## src/rtl/snap_log_pkg.sv

```systemverilog
// Shared types for the snapshot change logger: verdict FSM encoding and log entry layout.
package snap_log_pkg;

  localparam int unsigned SNAP_DATA_W = 8;
  localparam int unsigned SNAP_TS_W   = 16;

  typedef enum logic [2:0] {
    ST_IDLE  = 3'd0,
    ST_ARMED = 3'd1,
    ST_MATCH = 3'd2,
    ST_STUCK = 3'd3,
    ST_WRONG = 3'd4
  } snap_state_e;

  typedef struct packed {
    logic [SNAP_TS_W-1:0]   ts;
    logic [SNAP_DATA_W-1:0] data;
  } snap_entry_t;

endpackage

```

## src/rtl/snap_fifo.sv

```systemverilog
// FWFT ring buffer for change-log entries; define SNAP_DROP_OLDEST_EN to overwrite the
// oldest entry on a full push instead of dropping the new one.
module snap_fifo #(
  parameter int unsigned WIDTH = 24,
  parameter int unsigned DEPTH = 4
) (
  input  logic             clk,
  input  logic             rst_n,
  input  logic             push_i,
  input  logic [WIDTH-1:0] data_i,
  input  logic             pop_i,
  output logic             valid_o,
  output logic [WIDTH-1:0] data_o,
  output logic             full_o,
  output logic             drop_o
);

  localparam int unsigned AW       = (DEPTH > 1) ? $clog2(DEPTH) : 1;
  localparam logic [AW:0] FULL_CNT = (AW+1)'(DEPTH);

  logic [WIDTH-1:0] mem_q [DEPTH];
  logic [AW-1:0]    rd_q, rd_d, wr_q, wr_d;
  logic [AW:0]      cnt_q, cnt_d;
  logic             empty, full, do_pop, wr_en, push_acc;

  assign empty   = (cnt_q == '0);
  assign full    = (cnt_q == FULL_CNT);
  assign do_pop  = pop_i & ~empty;
  assign drop_o  = push_i & full & ~do_pop;
  assign valid_o = ~empty;
  assign full_o  = full;
  assign data_o  = empty ? '0 : mem_q[rd_q];

  always_comb begin
    rd_d     = rd_q;
    wr_d     = wr_q;
    cnt_d    = cnt_q;
    wr_en    = 1'b0;
    push_acc = 1'b0;
    if (do_pop) rd_d = rd_q + 1'b1;
    // A pop in the same cycle frees the slot the push needs, even when full.
    if (push_i && (!full || do_pop)) begin
      wr_en    = 1'b1;
      push_acc = 1'b1;
      wr_d     = wr_q + 1'b1;
    end
`ifdef SNAP_DROP_OLDEST_EN
    else if (push_i) begin
      wr_en = 1'b1;
      wr_d  = wr_q + 1'b1;
      rd_d  = rd_q + 1'b1;
    end
`endif
    case ({push_acc, do_pop})
      2'b10:   cnt_d = cnt_q + 1'b1;
      2'b01:   cnt_d = cnt_q - 1'b1;
      default: cnt_d = cnt_q;
    endcase
  end

  always_ff @(posedge clk or negedge rst_n) begin
    if (!rst_n) begin
      rd_q  <= '0;
      wr_q  <= '0;
      cnt_q <= '0;
    end else begin
      rd_q  <= rd_d;
      wr_q  <= wr_d;
      cnt_q <= cnt_d;
    end
  end

  always_ff @(posedge clk) begin
    if (wr_en) mem_q[wr_q] <= data_i;
  end

endmodule

```

## src/rtl/snap_change_logger.sv

```systemverilog
// Logs every change of the captured snapshot word with a timestamp and judges the arm window.
// Optional build macro: SNAP_DROP_OLDEST_EN (passed through to the log FIFO).
module snap_change_logger
  import snap_log_pkg::*;
#(
  parameter int unsigned DATA_W      = SNAP_DATA_W,
  parameter int unsigned DEPTH       = 4,
  parameter int unsigned TS_W        = SNAP_TS_W,
  parameter int unsigned STUCK_LIMIT = 8
) (
  input  logic                   clk,
  input  logic                   rst_n,
  input  logic                   arm_i,
  input  logic [DATA_W-1:0]      sample_i,
  input  logic [DATA_W-1:0]      expect_i,
  output logic                   out_valid_o,
  input  logic                   out_ready_i,
  output logic [TS_W+DATA_W-1:0] out_data_o,
  output logic [2:0]             state_o,
  output logic                   match_o,
  output logic                   stuck_o,
  output logic                   overflow_o
);

  localparam int unsigned WIN_W      = (STUCK_LIMIT > 1) ? $clog2(STUCK_LIMIT) : 1;
  localparam logic [WIN_W-1:0] WIN_LAST = WIN_W'(STUCK_LIMIT - 1);

  logic [TS_W-1:0]   ts_q;
  logic [DATA_W-1:0] sample_q;
  logic [DATA_W-1:0] expect_q, expect_d;
  logic [WIN_W-1:0]  win_q, win_d;
  logic              ovf_q, ovf_d;
  snap_state_e       state_q, state_d;

  logic              chg;
  logic              fifo_drop;
  logic              fifo_full;

  assign chg = (sample_i != sample_q);

  snap_fifo #(
    .WIDTH (TS_W + DATA_W),
    .DEPTH (DEPTH)
  ) u_fifo (
    .clk     (clk),
    .rst_n   (rst_n),
    .push_i  (chg),
    .data_i  ({ts_q, sample_i}),
    .pop_i   (out_ready_i),
    .valid_o (out_valid_o),
    .data_o  (out_data_o),
    .full_o  (fifo_full),
    .drop_o  (fifo_drop)
  );

  always_comb begin
    state_d  = state_q;
    expect_d = expect_q;
    win_d    = win_q;
    if (arm_i) begin
      state_d  = ST_ARMED;
      expect_d = expect_i;
      win_d    = '0;
    end else begin
      case (state_q)
        ST_ARMED: begin
          win_d = win_q + 1'b1;
          // Match is checked first so a hit on the final window cycle still counts.
          if (sample_i == expect_q)  state_d = ST_MATCH;
          else if (win_q == WIN_LAST) state_d = (sample_i == '0) ? ST_STUCK : ST_WRONG;
        end
        default: ;
      endcase
    end
  end

  always_comb begin
    ovf_d = arm_i ? 1'b0 : ovf_q;
    if (fifo_drop) ovf_d = 1'b1;
  end

  always_ff @(posedge clk or negedge rst_n) begin
    if (!rst_n) begin
      ts_q     <= '0;
      sample_q <= '0;
      expect_q <= '0;
      win_q    <= '0;
      ovf_q    <= 1'b0;
      state_q  <= ST_IDLE;
    end else begin
      ts_q     <= ts_q + 1'b1;
      sample_q <= sample_i;
      expect_q <= expect_d;
      win_q    <= win_d;
      ovf_q    <= ovf_d;
      state_q  <= state_d;
    end
  end

  assign state_o    = state_q;
  assign match_o    = (state_q == ST_MATCH);
  assign stuck_o    = (state_q == ST_STUCK);
  assign overflow_o = ovf_q;

endmodule

```

## config.mk

```make
export PLATFORM = asap7
export DESIGN_NAME = snap_change_logger
export DESIGN_NICKNAME = d
export VERILOG_FILES = /design/src/rtl/snap_log_pkg.sv /design/src/rtl/snap_fifo.sv /design/src/rtl/snap_change_logger.sv
export SDC_FILE = /design/constraint.sdc
export NUM_CORES = 1
export LEC_CHECK = 0
export ABC_AREA = 1
export BUFFER_PORTS_ARGS = -buffer_cell BUFx2_ASAP7_75t_R
export CAP_MARGIN = 20
export CORE_ASPECT_RATIO = 1.75
export CORE_MARGIN = 2
export CORE_UTILIZATION = 40
export CORNER = TC
export CTS_BUF_LIST = BUFx8_ASAP7_75t_R
export CTS_CLUSTER_SIZE = 24
export DETAILED_ROUTE_END_ITERATION = 12
export PLACE_DENSITY = 0.6
export SLEW_MARGIN = 25
export SYNTH_ARGS = -nofsm -noshare
export SYNTH_HDL_FRONTEND = slang
export SYNTH_SLANG_ARGS = --single-unit
```

## constraint.sdc

```tcl
# times in ps, capacitances in fF
create_clock -name clk -period 340 [get_ports clk]
set_input_delay 17 -clock clk [delete_from_list [all_inputs] [get_ports clk]]
set_output_delay 17 -clock clk [all_outputs]
set_load 10 [all_outputs]
```

==> flow_metrics.env, run 1 <==
export IMPL_cts_made_buffers=17
export IMPL_final_setup_tns_ps=0
export IMPL_grt_max_degree=50
export IMPL_drv_cap=0
export IMPL_critical_path_top_delay_family="buffers and inverters"
export IMPL_clock_sinks=142
export IMPL_design_die_area_um2=398
export IMPL_cts_tree="done"
export IMPL_grt_pass1_vias=6188
export IMPL_critPathKind="flop to output port"
export IMPL_gp_congestion=0.549
export IMPL_hold_violations=0
export IMPL_overflow=0
export IMPL_worstPathRequired_ps=323
export IMPL_fin_crit_ps=329
export IMPL_cts_buffer_depth=2
export IMPL_wl_per_cell_um=2.05
export IMPL_ios=51
export IMPL_yosys_warnings=1
export IMPL_die_w_um=16.0
export IMPL_power_density_nw_per_um2=24000
export IMPL_yosysMostFrequentCell="AO21x1"
export IMPL_synth_compound_area_share_pct=28.2
export IMPL_yosysSeqAreaShare_pct=45.3
export IMPL_crit_fanout=25
export IMPL_drt_wl_total_um=2000
export IMPL_synthArstFlopShare_pct=32.4
export IMPL_dr_total_vias=6336
export IMPL_place_ws_ps=39.4
export IMPL_num_antenna_cells=0
export IMPL_fp_row_count=76
export IMPL_grt_util_all_layers_pct=6.22
export IMPL_core_area_um2=244
export IMPL_drive_gt1_share_pct=30.0
export IMPL_fmax_mhz=3040
export IMPL_status="completed"
export IMPL_slowest_stage="DFFASRHQNx1"
export IMPL_start_util_pct=41.2
export IMPL_hp_class="input pin to flop"
export IMPL_post_route_drc_count=0
export IMPL_final_util_pct=46.5
export IMPL_max_slew_margin_pct=34.6
export IMPL_netlist_area_um2=100
export IMPL_drtIter0Drc=106
export IMPL_synth_comb_area_leader="compound AO/OA/AOI/OAI gates"
export IMPL_syn_area_per_cell_um2=0.143
export IMPL_rsz0062_at_grt="no"
export IMPL_clk_pin_slew_ps=16
export IMPL_crit_chain="AND3x1 > BUFx4 > AOI21x1 > BUFx2"
export IMPL_yosys_area_top_type="DFFHQNx1"
export IMPL_portBuffers=50
export IMPL_synth_adder_area_share_pct=0
export IMPL_path_buf_inv=2
export IMPL_hpwl_um=1400
export IMPL_arrival_ps=312
export IMPL_hold_slack_ps=4.48
export IMPL_synthSimpleGateAreaFrac_pct=12.5
export IMPL_maxSlewViolCount=0
export IMPL_final_setup_worst_slack_ps=10.8
export IMPL_postCtsSetupBuffers=0
export IMPL_yosys_area_top_type_share_pct=27.9
export IMPL_cp_slowest_stage_delay_ps=71
export IMPL_endpoint_kind="output port"
export IMPL_firstDrtPassIters=4
export IMPL_critPathLaunchType="flop"
export IMPL_ys_seq_elements=142
export IMPL_clock_root_buffer="BUFx8"
export IMPL_synth_common_cells="AO21x1, DFFHQNx1, NAND2x1"
export IMPL_grt_pass1_wl_um=3170
export IMPL_wl_m4_um=145
export IMPL_ir_drop_mv=5.53
export IMPL_synth_ff_type="DFFHQNx1"
export IMPL_ys_types=28
export IMPL_cts_htree_levels=4
export IMPL_syn_inst=700
export IMPL_syn_to_final_growth_pct=13.0
export IMPL_tightest_slew_ps=209
export IMPL_fillers=1233
export IMPL_ant_nets=0
export IMPL_p_leak_nw=85.8
export IMPL_fin_crit_sh_pct=96.8
export IMPL_fin_nets=830
export IMPL_die_height_um=24.9
export IMPL_dr_wl_m3_um=1130
export IMPL_finalSetupViolations=0
export IMPL_clock_skew_ps=4.19
export IMPL_clk_latency_ps=64
export IMPL_synth_xor_area_share_pct=6.55
export IMPL_synthTopCellsByArea="DFFHQNx1, DFFASRHQNx1, AO21x1"
export IMPL_m2_length_um=692
export IMPL_viasPerCell=6.50
==> path summary, 6_finish.rpt <==
path                                       from               to  slack (ps)  cells after the start
worst max-delay path            u_fifo.cnt_q[0]    out_data_o[3]          11                      4
worst min-delay path                      arm_i       overflow_o           4                      2
worst max register to register  u_fifo.cnt_q[0]  u_fifo.cnt_q[0]          40                      6
worst min register to register       overflow_o       overflow_o          59                      1
max in group asynchronous                 rst_n          ts_q[3]         289                      2
min in group asynchronous                 rst_n         win_q[0]           6                      2
==> layout by cell type (no fill, tap or decap), drive strengths merged <==
cell and instances:
AND2 7, AND3 7, AND4 2, AO21 149, AOI21 29, BUF 126, DFFASRHQN 46, DFFHQN 96
INV 44, NAND2 77, NAND3 3, NOR2 34, NOR3 1, OA21 57, OA211 1, OAI21 50
OAI22 1, OR3 2, OR4 3, OR5 1, TIEHI 46, XNOR2 8, XOR2 33
==> area by class of cell <==
type	count	area, um^2	area share, %
multi-input combinational	465	47.4	41.8
sequential	142	45.4	40.1
timing repair buffer	108	8.49	7.49
tap	152	4.43	3.91
clock buffer	18	3.15	2.78
tie	46	2.01	1.77
inverter	30	1.31	1.16
clock inverter	14	1.14	1.00
==> report_power, final <==
part / switching (mW) / leakage [nW] / internal (mW) / total (mW)
Sequential: 0.107 / 29.4 / 0.748 / 0.855
Combinational: 0.894 / 50.8 / 0.579 / 1.47
Clock: 0.197 / 5.58 / 0.197 / 0.393
==> flip-flops by register name, indices dropped and copies added (netlist names) <==
name and cells:
expect_q 8, overflow_o 1, sample_q 8, state_o 3
ts_q 16, u_fifo.cnt_q 3, u_fifo.mem_q 96, u_fifo.rd_q 2
u_fifo.wr_q 2, win_q 3
==> per-layer routing <==
layer | track usage [%] | vias up | share of wire [%]
M4 | 2.22 | 28 | 7.3
M7 | 0 | - | 0
M1 | - | 2507 | -
M2 | 11.8 | 3550 | 35
M6 | 0 | 0 | 0
M5 | 1.42 | 0 | 1.6
M3 | 14.5 | 251 | 56
==> per-stage QoR <==
stage | instance area [um^2] | std cells | total power, mW
after floorplan | 102 | 745 | 2.17
after global placement | 107 | 910 | 2.34
after detailed placement | 107 | 910 | 2.35
after CTS | 113 | 975 | 2.75
after global routing | 113 | 975 | 2.82
final | 113 | 975 | 2.72
==> cell families after synthesis <==
| kind of cell | Yosys count |
|---|---|
| buf+inv | 92 |
| other cells | 1 |
| compound gates | 287 |
| flops | 142 |
| xor+xnor | 41 |
| simple gates | 137 |
==> timing repair <==
action                     CTS  global route
setup endpoints to repair    0             7
hold endpoints to repair    84             0
resized for setup            0             1
hold buffers                33             0
Note: power is estimated with default switching activity, not from simulation.
==> inputs of run 2 (changes only) <==
--- a/config.mk
+++ b/config.mk
@@ -8,7 +8,6 @@
 export ABC_AREA = 1
 export BUFFER_PORTS_ARGS = -buffer_cell BUFx2_ASAP7_75t_R
 export CAP_MARGIN = 20
-export CORE_ASPECT_RATIO = 1.75
 export CORE_MARGIN = 2
 export CORE_UTILIZATION = 40
 export CORNER = TC
==> run 2 against run 1 <==
  * Core utilization is 0.47 points lower
  * Sequential power hardly changed
  * Sequential share of layout area is 0.11 points lower
  * Critical path type unchanged
==> flow_metrics.env, run 2 (synthesis gave the netlist of run 1 again) <==
export IMPL_crit_fanout=49
export IMPL_crit_chain="BUFx6f > AO21x1 > AO21x1 > AOI21x1 > BUFx2"
export IMPL_endpoint_kind="output port"
export IMPL_path_buf_inv=2
export IMPL_post_route_drc_count=0
export IMPL_drive_gt1_share_pct=30.7
export IMPL_largest_register_ffs=96
export IMPL_final_cell_mix="AO21x1, DFFHQNx1, BUFx2"
export IMPL_maxSlewViolCount=0
export IMPL_pwr_share_comb_pct=54.6
export IMPL_max_slew_margin_pct=64.9
export IMPL_portBuffers=50
export IMPL_p_total_mw=2.76
export IMPL_fmax_mhz=3020
export IMPL_ios=51
export IMPL_largest_registers="u_fifo.mem_q x96, ts_q x16"
export IMPL_gp_congestion=0.537
export IMPL_fin_nets=838
export IMPL_rsz0062_at_grt="yes"
export IMPL_power_frac_seq_pct=30.9
export IMPL_place_ws_ps=21.1
export IMPL_final_setup_worst_slack_ps=9.29
export IMPL_cts_tree="done"
export IMPL_core_area_um2=247
export IMPL_grt_util_all_layers_pct=6.31
export IMPL_cts_made_buffers=17
export IMPL_overflow=0
export IMPL_fillers=1210
export IMPL_regMostFlops="u_fifo.mem_q"
export IMPL_die_height_um=19.8
export IMPL_drtIter0Drc=144
export IMPL_worstPathRequired_ps=323
export IMPL_status="completed"
export IMPL_hp_class="input pin to flop"
export IMPL_syn_to_final_growth_pct=13.3
export IMPL_critPathKind="flop to output port"
export IMPL_stdcell_area_um2=114
export IMPL_p_leak_nw=87.8
export IMPL_place_area_um2=106
export IMPL_grt_pass1_vias=6173
export IMPL_fp_row_count=58
export IMPL_slowest_stage="DFFASRHQNx1"
export IMPL_dr_total_vias=6594
export IMPL_mostFrequentLayoutCell="AO21x1"
export IMPL_clock_root_buffer="BUFx8"
export IMPL_ir_drop_mv=8.82
export IMPL_tightest_slew_ps=112
export IMPL_clk_latency_ps=63
export IMPL_viasPerCell=6.96
export IMPL_clk_pin_slew_ps=16
export IMPL_fin_crit_sh_pct=97.3
export IMPL_critical_path_top_delay_family="buffers and inverters"
export IMPL_drv_cap=0
export IMPL_grt_max_degree=50
export IMPL_firstDrtPassIters=4
export IMPL_p_sw_mw=1.20
export IMPL_drt_wl_total_um=2010
export IMPL_clock_sinks=142
export IMPL_design_die_area_um2=394
export IMPL_power_density_nw_per_um2=24300
export IMPL_ant_nets=0
export IMPL_finalSetupViolations=0
export IMPL_power_internal_mw=1.56
export IMPL_p_clk_share_pct=14.5
export IMPL_start_util_pct=40.6
export IMPL_cts_buffer_depth=2
export IMPL_final_util_pct=46.0
export IMPL_final_cells=947
export IMPL_crit_top_cell="AO21x1"
export IMPL_clock_skew_ps=4.54
export IMPL_wl_per_cell_um=2.12
export IMPL_fin_crit_ps=331
export IMPL_num_antenna_cells=0
export IMPL_swShare_pct=43.5
export IMPL_hpwl_um=1300
export IMPL_cp_slowest_stage_delay_ps=78
export IMPL_grt_pass1_wl_um=3190
export IMPL_die_w_um=19.8
export IMPL_arrival_ps=314
export IMPL_numPlacedInstances=876
export IMPL_critPathLaunchType="flop"
export IMPL_hold_violations=0
export IMPL_cts_htree_levels=4
## run 2: stage by stage
stage          hold slack (ps)  setup TNS (ps)
2_1_floorplan            -4.16               0
3_3_place_gp              35.0               0
6_report                  3.08               0
4_1_cts                   1.77               0
3_5_place_dp              35.1               0
5_1_grt                  0.542           -2.31
## run 2: power groups by stage
stage	clock network, mW	registers (mW)	logic (mW)
global placement	0	0.863	1.48
detailed placement	0	0.866	1.49
CTS	0.404	0.852	1.50
floorplan	0	0.859	1.31
finish	0.400	0.852	1.51
global route	0.418	0.862	1.57
## run 2: final timing paths
check                                       end  cells past startpoint            start  slack (ps)
worst max register to register  u_fifo.cnt_q[0]                      6  u_fifo.cnt_q[1]          21
worst min-delay path                sample_q[0]                      3      sample_i[0]           3
worst min register to register         win_q[1]                      1         win_q[1]          59
max in group asynchronous            state_o[2]                      6            rst_n         273
worst max-delay path              out_data_o[8]                      5   u_fifo.rd_q[1]           9
min in group asynchronous              ts_q[12]                      5            rst_n          13
## run 2: timing repair
action | 4_1_cts | 5_1_grt
resized for setup | 3 | 14
endpoints found under the setup margin | 11 | 25
hold endpoints to repair | 53 | 24
hold buffers | 32 | 3
cloned | 0 | 1
setup buffers | 0 | 1
## run 2: routing by layer
metal | GRT usage [%] | wire [um] | part of all wire [%]
M2 | 14.6 | 823 | 41
M3 | 12.9 | 1010 | 50
M4 | 1.94 | 148 | 7.4
M5 | 1.17 | 28 | 1.4
M6 | 0 | 0 | 0
M7 | 0 | 0 | 0
## run 2: cell type report
cell class	instances	area, um^2	share of cell area (%)
inverter	30	1.36	1.19
tie	46	2.01	1.77
clock buffer	20	3.50	3.08
timing repair buffer	115	9.68	8.52
sequential	142	45.4	40.0
clock inverter	12	0.846	0.744
tap	116	3.38	2.98
multi-input combinational	465	47.4	41.7
timing repair inverter	1	0.0583	0.0513
## run 2: worst min-delay path, cell delays in order
cell and delay [ps]:
BUFx2 15, BUFx2 20, BUFx3 25
